==> src/rtl/key_iv_slot_loader_if.sv <==
// Load/read bus for the key/IV slot store.
// The master modport drives loads and reads; the slave modport returns key material and status.
interface key_iv_slot_loader_if #(
  parameter int unsigned KEY_W  = 147,
  parameter int unsigned IV_W   = 32,
  parameter int unsigned IN_W   = 32,
  parameter int unsigned SLOT_W = 2
);
  logic              zeroize;
  logic              load_valid;
  logic              load_ready;
  logic [IN_W-1:0]   load_data;
  logic [SLOT_W-1:0] load_slot;
  logic              load_abort;
  logic              load_done;
  logic              load_err;
  logic              busy;
  logic              rd_en;
  logic [SLOT_W-1:0] rd_slot;
  logic [KEY_W-1:0]  key_o;
  logic [IV_W-1:0]   iv_o;
  logic              out_valid;
  logic              rd_default;

  modport master (
    output zeroize, load_valid, load_data, load_slot, load_abort, rd_en, rd_slot,
    input  load_ready, load_done, load_err, busy, key_o, iv_o, out_valid, rd_default
  );

  modport slave (
    input  zeroize, load_valid, load_data, load_slot, load_abort, rd_en, rd_slot,
    output load_ready, load_done, load_err, busy, key_o, iv_o, out_valid, rd_default
  );
endinterface

==> src/rtl/key_iv_slot_loader.sv <==
// Key/IV slot store: streams {key,iv} frames into slots and serves a registered read port.
// Slots that were never written return the built-in default key/IV.
module key_iv_slot_loader #(
  parameter int unsigned      KEY_W       = 147,
  parameter int unsigned      IV_W        = 32,
  parameter int unsigned      IN_W        = 32,
  parameter int unsigned      NUM_SLOTS   = 4,
  parameter logic [KEY_W-1:0] DEFAULT_KEY = KEY_W'(147'h5_0123456789ABCDEF_FEDCBA9876543210_0F1E),
  parameter logic [IV_W-1:0]  DEFAULT_IV  = IV_W'(32'hC33C_B332)
) (
  input logic                 clk,
  input logic                 reset,
  key_iv_slot_loader_if.slave bus
);
  localparam int unsigned FRAME_W = KEY_W + IV_W;
  localparam int unsigned WORDS   = (FRAME_W + IN_W - 1) / IN_W;
  localparam int unsigned SLOT_W  = (NUM_SLOTS > 1) ? $clog2(NUM_SLOTS) : 1;
  localparam int unsigned CNT_W   = $clog2(WORDS);

  typedef enum logic [1:0] {
    ST_IDLE   = 2'd0,
    ST_LOAD   = 2'd1,
    ST_COMMIT = 2'd2
  } state_t;

  state_t             r_state;
  logic [CNT_W-1:0]   r_cnt;
  logic [SLOT_W-1:0]  r_slot;
  logic [FRAME_W-1:0] r_sr;
  logic [KEY_W-1:0]   r_key [NUM_SLOTS];
  logic [IV_W-1:0]    r_iv  [NUM_SLOTS];
  logic [NUM_SLOTS-1:0] r_vld;
  logic               r_load_done;
  logic               r_load_err;
  logic [KEY_W-1:0]   r_key_o;
  logic [IV_W-1:0]    r_iv_o;
  logic               r_out_valid;
  logic               r_rd_default;

  logic               w_accept;
  logic               w_slot_ok;
  logic [FRAME_W-1:0] w_sr_next;
  logic               w_rd_hit;
  logic [KEY_W-1:0]   w_rd_key;
  logic [IV_W-1:0]    w_rd_iv;

  assign bus.load_ready = (r_state != ST_COMMIT);
  assign bus.busy       = (r_state != ST_IDLE);
  assign bus.load_done  = r_load_done;
  assign bus.load_err   = r_load_err;
  assign bus.key_o      = r_key_o;
  assign bus.iv_o       = r_iv_o;
  assign bus.out_valid  = r_out_valid;
  assign bus.rd_default = r_rd_default;

  assign w_accept  = bus.load_valid & bus.load_ready;
  assign w_slot_ok = (32'(r_slot) < NUM_SLOTS);
  // Pad bits of beat 0 fall off the top of the shift register.
  assign w_sr_next = FRAME_W'({r_sr, bus.load_data});

  // Read lookup; out-of-range or unwritten slots miss and fall back to defaults.
  always_comb begin
    w_rd_hit = 1'b0;
    w_rd_key = '0;
    w_rd_iv  = '0;
    for (int i = 0; i < NUM_SLOTS; i++) begin
      if (SLOT_W'(i) == bus.rd_slot && r_vld[i]) begin
        w_rd_hit = 1'b1;
        w_rd_key = r_key[i];
        w_rd_iv  = r_iv[i];
      end
    end
  end

  always_ff @(posedge clk) begin
    if (reset || bus.zeroize) begin
      r_state      <= ST_IDLE;
      r_cnt        <= '0;
      r_slot       <= '0;
      r_sr         <= '0;
      r_vld        <= '0;
      r_load_done  <= 1'b0;
      r_load_err   <= 1'b0;
      r_key_o      <= '0;
      r_iv_o       <= '0;
      r_out_valid  <= 1'b0;
      r_rd_default <= 1'b0;
      for (int i = 0; i < NUM_SLOTS; i++) begin
        r_key[i] <= '0;
        r_iv[i]  <= '0;
      end
    end else begin
      r_load_done <= 1'b0;
      r_load_err  <= 1'b0;

      case (r_state)
        ST_IDLE: begin
          if (w_accept) begin
            r_slot  <= bus.load_slot;
            r_cnt   <= CNT_W'(1);
            r_sr    <= w_sr_next;
            r_state <= ST_LOAD;
          end
        end
        ST_LOAD: begin
          // Abort beats a same-cycle beat.
          if (bus.load_abort) begin
            r_cnt   <= '0;
            r_state <= ST_IDLE;
          end else if (w_accept) begin
            r_sr <= w_sr_next;
            if (r_cnt == CNT_W'(WORDS - 1)) begin
              r_cnt       <= '0;
              r_state     <= ST_COMMIT;
              r_load_done <= w_slot_ok;
              r_load_err  <= ~w_slot_ok;
            end else begin
              r_cnt <= r_cnt + CNT_W'(1);
            end
          end
        end
        ST_COMMIT: begin
          for (int i = 0; i < NUM_SLOTS; i++) begin
            if (w_slot_ok && SLOT_W'(i) == r_slot) begin
              r_key[i] <= r_sr[FRAME_W-1:IV_W];
              r_iv[i]  <= r_sr[IV_W-1:0];
              r_vld[i] <= 1'b1;
            end
          end
          r_state <= ST_IDLE;
        end
        default: r_state <= ST_IDLE;
      endcase

      // Read port samples slot contents before any same-edge commit.
      if (bus.rd_en) begin
        r_out_valid  <= 1'b1;
        r_rd_default <= ~w_rd_hit;
        r_key_o      <= w_rd_hit ? w_rd_key : DEFAULT_KEY;
        r_iv_o       <= w_rd_hit ? w_rd_iv  : DEFAULT_IV;
      end
    end
  end
endmodule

==> src/flat_wrapper.sv <==
// flat-port wrapper written by rule: the top's interface ports become plain ports
module key_iv_slot_loader_flat 
#(
  parameter int unsigned      KEY_W       = 147,
  parameter int unsigned      IV_W        = 32,
  parameter int unsigned      IN_W        = 32,
  parameter int unsigned      NUM_SLOTS   = 4,
  parameter logic [KEY_W-1:0] DEFAULT_KEY = KEY_W'(147'h5_0123456789ABCDEF_FEDCBA9876543210_0F1E),
  parameter logic [IV_W-1:0]  DEFAULT_IV  = IV_W'(32'hC33C_B332)
)
  (clk, reset, bus_zeroize, bus_load_valid, bus_load_data, bus_load_slot, bus_load_abort, bus_rd_en, bus_rd_slot, bus_load_ready, bus_load_done, bus_load_err, bus_busy, bus_key_o, bus_iv_o, bus_out_valid, bus_rd_default);
  key_iv_slot_loader_if #(.KEY_W(KEY_W), .IV_W(IV_W), .IN_W(IN_W), .SLOT_W((2))) bus_i ();
  input logic clk;
  input logic reset;
  input wire logic [$bits(bus_i.zeroize)-1:0] bus_zeroize;
  input wire logic [$bits(bus_i.load_valid)-1:0] bus_load_valid;
  input wire logic [$bits(bus_i.load_data)-1:0] bus_load_data;
  input wire logic [$bits(bus_i.load_slot)-1:0] bus_load_slot;
  input wire logic [$bits(bus_i.load_abort)-1:0] bus_load_abort;
  input wire logic [$bits(bus_i.rd_en)-1:0] bus_rd_en;
  input wire logic [$bits(bus_i.rd_slot)-1:0] bus_rd_slot;
  output wire logic [$bits(bus_i.load_ready)-1:0] bus_load_ready;
  output wire logic [$bits(bus_i.load_done)-1:0] bus_load_done;
  output wire logic [$bits(bus_i.load_err)-1:0] bus_load_err;
  output wire logic [$bits(bus_i.busy)-1:0] bus_busy;
  output wire logic [$bits(bus_i.key_o)-1:0] bus_key_o;
  output wire logic [$bits(bus_i.iv_o)-1:0] bus_iv_o;
  output wire logic [$bits(bus_i.out_valid)-1:0] bus_out_valid;
  output wire logic [$bits(bus_i.rd_default)-1:0] bus_rd_default;
  assign bus_i.zeroize = bus_zeroize;
  assign bus_i.load_valid = bus_load_valid;
  assign bus_i.load_data = bus_load_data;
  assign bus_i.load_slot = bus_load_slot;
  assign bus_i.load_abort = bus_load_abort;
  assign bus_i.rd_en = bus_rd_en;
  assign bus_i.rd_slot = bus_rd_slot;
  assign bus_load_ready = bus_i.load_ready;
  assign bus_load_done = bus_i.load_done;
  assign bus_load_err = bus_i.load_err;
  assign bus_busy = bus_i.busy;
  assign bus_key_o = bus_i.key_o;
  assign bus_iv_o = bus_i.iv_o;
  assign bus_out_valid = bus_i.out_valid;
  assign bus_rd_default = bus_i.rd_default;
  key_iv_slot_loader #(.KEY_W(KEY_W), .IV_W(IV_W), .IN_W(IN_W), .NUM_SLOTS(NUM_SLOTS), .DEFAULT_KEY(DEFAULT_KEY), .DEFAULT_IV(DEFAULT_IV)) u_core (.clk(clk), .reset(reset), .bus(bus_i));
endmodule
==> config.mk <==
export PLATFORM = ihp-sg13g2
export DESIGN_NAME = key_iv_slot_loader_flat
export DESIGN_NICKNAME = d
export VERILOG_FILES = /design/src/rtl/key_iv_slot_loader_if.sv /design/src/rtl/key_iv_slot_loader.sv /design/src/flat_wrapper.sv
export SDC_FILE = /design/constraint.sdc
export NUM_CORES = 2
export LEC_CHECK = 0
export BUFFER_PORTS_ARGS = -buffer_cell sg13g2_buf_4
export CORE_MARGIN = 20
export CORE_UTILIZATION = 55
export CTS_CLUSTER_SIZE = 6
export DETAILED_ROUTE_END_ITERATION = 8
export GPL_TIMING_DRIVEN = 0
export PLACE_DENSITY = 0.82
export SYNTH_ARGS = -nofsm -noshare
export SYNTH_HDL_FRONTEND = slang
export SYNTH_SLANG_ARGS = --single-unit
export TNS_END_PERCENT = 50
==> constraint.sdc <==
create_clock -name clk -period 1 [get_ports clk]
set_input_delay 0.1 -clock clk [delete_from_list [all_inputs] [get_ports clk]]
set_output_delay 0.1 -clock clk [all_outputs]
set_load 0.03 [all_outputs]
; After elaboration in Yosys (flattened, before gate mapping)
; Memories as Yosys holds them, arrays and structs flattened.
; Index checks and enable logic that the tools add are counted.
[totals]
register_bits = 372
ramBits = 716
in_bits = 42
mem_count = 2
[memory_table]
columns = name, depth, word_bits, rd, rd_ports_with_merged_regs, wr, line_no
row1 = u_core.r_key, 4, 147, 4, 0, 4, key_iv_slot_loader.sv:30  ; logic [KEY_W-1:0] r_key [NUM_SLOTS];
row2 = u_core.r_iv, 4, 32, 4, 0, 4, key_iv_slot_loader.sv:31  ; logic [IV_W-1:0] r_iv [NUM_SLOTS];
[op_classes]
add_sub_neg = 1
n_eq_ne = 14
muxes = 54
n_bitwise = 12
reduce_logical = 19
[ops]
columns = cell, n
row1 = 2-to-1 mux 147 bit, 9
row2 = 2-to-1 mux 179 bit, 2
row3 = case mux 179 bit (2 select lines), 1
row4 = 2-to-1 mux 32 bit, 9
row5 = 2-to-1 mux 1 bit, 23
row6 = 2-to-1 mux 3 bit, 4
row7 = AND reduction 2 bit, 6
row8 = == test 2 bit (first input constant), 4
row9 = 2-to-1 mux 2 bit, 4
row10 = OR 1 bit, 8
row11 = zero test 2 bit, 3
row12 = != test 3 x 2 -> 1 bit (second input constant), 2
row13 = case mux 3 bit (2 select lines), 1
row14 = AND reduction 3 bit, 2
row15 = == test 1 x 2 -> 1 bit (first input constant), 2
row16 = logical AND 1 bit, 4
row17 = != test 2 bit (second input constant), 2
row18 = case mux 2 bit (2 select lines), 1
row19 = nonzero test 2 bit, 2
row20 = OR reduction 4 bit, 1
row21 = adder 3 x 1 -> 3 bit (second input constant), 1
row22 = == test 3 bit (second input constant), 1
row23 = NOT 1 bit, 3
row24 = == test 2 x 1 -> 1 bit (second input constant), 1
row25 = other kinds (4), 4

; Logic depth before layout (Yosys ltp)
[logic_depth]
depth_word = 7
mapped_depth = 9
mapped_depth_nobuf = 4

; Worst setup path before layout
; No wires, ideal clock.
[synth_timing]
path_type = reg2reg
from = reg u_core.r_vld[1]
to = reg u_core.r_key_o[69] (netlist: u_core.bus.key_o[69])
setup_time_ns = 0.124
arrival_ns = 0.858
required_ns = 0.876
slack_ns = 0.018
path_stages_with_launch = 9
n_path_buf = 4
synth_period_minus_slack_ns = 0.982
path_cell_list = dfrbpq_1 -> buf_8 -> nor2b_1 -> buf_8 -> and2_1 -> buf_8 -> buf_8 -> a221oi_1 -> a21oi_1
[synth_between]
elab_chain_cells = 5
word_cells_on_any_way = 8
classes_between = 7 x mux / 1 x reduce/logical
[synth_rtl]
columns = element, line_no
row1 = from (decl), key_iv_slot_loader.sv:32  ; logic [NUM_SLOTS-1:0] r_vld;
row2 = from (signal assigned), key_iv_slot_loader.sv:81  ; r_vld <= '0;
row3 = "from (signal, indexed assignment)", key_iv_slot_loader.sv:127  ; r_vld[i] <= 1'b1;
row4 = logical AND 1 bit (*), key_iv_slot_loader.sv:67  ; if (SLOT_W'(i) == bus.rd_slot && r_vld[i]) begin
row5 = 2-to-1 mux 147 bit or 2-to-1 mux 1 bit (tied branches) (3 in series), key_iv_slot_loader.sv:67
row6 = 2-to-1 mux 147 bit (*), key_iv_slot_loader.sv:139  ; r_key_o <= w_rd_hit ? w_rd_key : DEFAULT_KEY;
row7 = to (signal assigned), key_iv_slot_loader.sv:139
row8 = to (decl), key_iv_slot_loader.sv:35  ; logic [KEY_W-1:0] r_key_o;
; Mark *: on every way between the ends. The rest lies on a longest branch, timed or not.
; A chain may end at the register's enable or synchronous reset.

; Worst setup path in the final report
[layout_timing]
from = in bus_rd_slot[1]
to = reg u_core.r_key_o[5] (netlist: u_core.bus.key_o[5])
[layout_between]
elab_chain_cells = 7
word_cells_on_any_way = 17
classes_between = 3 x eq/ne / 9 x mux / 5 x reduce/logical
[layout_rtl]
columns = element, line_no
row1 = from (decl), flat_wrapper.sv:21  ; input wire logic [$bits(bus_i.rd_slot)-1:0] bus_rd_slot;
row2 = zero test 2 bit, key_iv_slot_loader.sv:67
row3 = logical AND 1 bit, key_iv_slot_loader.sv:67
row4 = 2-to-1 mux 147 bit or 2-to-1 mux 1 bit (tied branches) (4 in series), key_iv_slot_loader.sv:67
row5 = 2-to-1 mux 147 bit (*), key_iv_slot_loader.sv:139
; Marked as above.

==> impl_metrics.ini <==
[final_layout]
final_cell_mix = tiehi, dfrbpq_1, a22oi_1
fillers = 4079
fin_area_mm2 = 0.1308
drive_gt1_share_pct = 20.79
final_common_cell = tiehi
areaGrowthSynthToFinish_pct = 45.29
nNetsFinal = 7134

[die]
dieHeight_um = 444.6
initial_core_util_pct = 55.61
nWellTaps = 0
dieWidth_um = 444.6
core_mm2 = 0.1619
ios = 227
rows = 106
dieArea_mm2 = 0.1977

[yosys]
syn_avg_cell_area_um2 = 18.46
synth_cell_types = 35
synth_warnings = 1
synth_cells = 4878
ys_seq_area_share_pct = 59.20
syn-cell-area_mm2 = 0.09006
synth-seq-cells = 1088

[placed_design]
place_worst_setup_slack_ps = -1828
dp_hpwl_um = 195500
port_buffers = 220
place_area_mm2 = 0.1041
place.gp.congestion = 0.5056

[status]
violations = max-fanout violations, negative setup slack
status = finished with violations

[drt]
ant_nets = 0
drt_pre_antenna_iters = 8
via_count = 57610
wl_per_cell_um = 55.55
wl_um = 394600
drcViolationCount = 0
viasPerCell = 8.110
first_iter_violations = 10580

[sta]
worst_pin_slew_ps = 551.3
fin_setup_tns_ps = -450730
min_period_ps = 1659
layout_setup_ws_ps = -659.1
drv_slew = 0
timing.fmax_mhz = 602.7
finalHoldViolations = 0
max-slew-margin-rel_pct = 78.01
rsz0062_at_grt = true
setup_violations = 1087
fin_crit_sh_pct = 165.9
finClkSkew_ps = 24.62
drv_fanout = 2
whs_ps = 125.7

[pwr]
powerDensity_mw_per_mm2 = 898.2
power_leakage_uw = 3.712
ir_drop_uv = 19910

[clocking]
cts_num_sinks = 1088
clk_latency_ps = 440
cts_root_buf = buf_16
cts_tree = built
path_clk_slew_ps = 20
cts_buffers = 231
clock_path_buffers = 4
cts.htree.levels = 5

[global_route]
grt_pass1_vias = 49350
grt.overflow.total = 0
antenna_found_initial = 1
grt_pass1_wl_um = 465900
grt_max_degree = 17
grt_util_all_layers_pct = 21.52

[min_path]
hold_class = input port to flop

[setup_path]
cp_max_fo = 8
end_kind = flop
startpoint_type = input port
cp.required_ps = 1280
cp.arrival_ps = 1930
path_class = input port to flop

[run]
max-cap-violations = 0
[registers in the layout, summed over array words and instances (netlist names)]
register               cells
u_core.r_slot              2
u_core.r_cnt               3
u_core.bus.load_done       1
u_core.r_key             588
u_core.bus.out_valid       1
u_core.r_iv              128
u_core.bus.iv_o           32
u_core.bus.key_o         147
u_core.r_state             2
u_core.bus.rd_default      1
u_core.r_sr              179
u_core.r_vld               4
[cells in the mapped netlist]
cell type,instances,area (µm²)
dfrbpq_1,1088,53300
inv_1,769,4186
a22oi_1,760,8245
a21oi_1,451,4091
nand2_1,363,2635
buf_1,246,1785
o21ai_1,188,1706
buf_8,151,3562
buf_2,142,1288
a221oi_1,130,1887
and3_1,96,1219
nand3_1,92,834.6
nand3b_1,90,1143
nor2_1,57,413.7
and2_1,55,499.0
buf_4,52,754.8
a21o_1,47,596.9
nor4_1,43,468.1
buf_16,19,861.8
nor4_2,8,174.2
a21oi_2,5,72.58
nand2b_1,5,45.36
nor2b_1,3,27.22
or2_1,3,27.22
nand2b_2,2,29.03
nor2b_2,2,25.40
nor3_1,2,18.14
nor3_2,2,32.66
and3_2,1,12.70
inv_4,1,10.89
mux4_1,1,38.10
nand4_1,1,10.89
or3_1,1,12.70
tiehi,1,7.258
tielo,1,7.258
[metrics by stage]
step                      util, %  total power (µW)  std cells
after floorplan                 -             62020       5965
after global placement      62.45             63220       6185
after detailed placement    64.26             63580       6587
after CTS                   78.25            113700       7003
after global routing        80.79            118100       7101
final                       80.80            117500       7103
[worst max-delay path: stages]
cell	delay (ps)
buf_8	60
buf_8	70
buf_8	80
buf_1	300
buf_4	240
buf_1	380
a21oi_1	120
a221oi_1	390
a21oi_1	180
[cell type report]
class | instances | area (µm²) | area share, %
multi-input combinational | 2408 | 25250 | 19.30
tie | 1089 | 7904 | 6.041
clock inverter | 1 | 10.89 | 0.008320
buffer | 591 | 10640 | 8.133
sequential | 1088 | 53310 | 40.74
inverter | 770 | 4215 | 3.221
timing repair buffer | 913 | 18560 | 14.19
clock buffer | 241 | 10930 | 8.355
antenna | 2 | 10.89 | 0.008320
[final timing paths]
| kind | endpoint | startpoint | cells past startpoint | slack [ps] |
|---|---|---|---|---|
| worst max-delay path | u_core.bus.key_o[5] | bus_rd_slot[1] | 9 | -660 |
| worst min-delay path | u_core.bus.key_o[101] | bus_zeroize | 6 | 130 |
| worst max register to register | u_core.r_iv[3][31] | u_core.r_state[0] | 9 | -650 |
| worst min register to register | u_core.r_key[2][96] | u_core.r_key[2][96] | 2 | 310 |
[per-layer routing]
metal   share of wire (%)  track usage [%]  wire [µm]  vias to the layer above
Metal1                  -                -          -                    20930
Metal2                 37            48.88     145600                    26690
Metal3                 35            29.07     140000                     8866
Metal4                 25            10.32     100500                     1119
Metal5                2.1           0.7228       8400                        -
[cells by family (layout without fill, tap and decap cells)]
group / after synthesis / in the layout / share of synthesized area (%)
muxes: 1 / 1 / 0.04232
and+or+nand+nor: 826 / 826 / 8.473
other: 2 / 1091 / 0.01612
DFF: 1088 / 1088 / 59.20
AOI/OAI and AO/OA: 1581 / 1581 / 18.44
buffers and inverters: 1380 / 2516 / 13.83
[report_power, final]
part / internal (µW) / switching [µW] / total [µW]
Clock: 35000 / 17800 / 52800
Combinational: 1800 / 3420 / 5220
Sequential: 59400 / 143 / 59500
Total: 96200 / 21300 / 118000
[timing repair]
item,in CTS,in global routing
endpoints found under the setup margin,1088,1089
gates resized for setup,1094,409
pin swaps,164,65
cloned,0,0
hold buffers,36,0
setup buffers,146,115
hold endpoints to repair,40,0
Power figures use the tool's default switching activity.
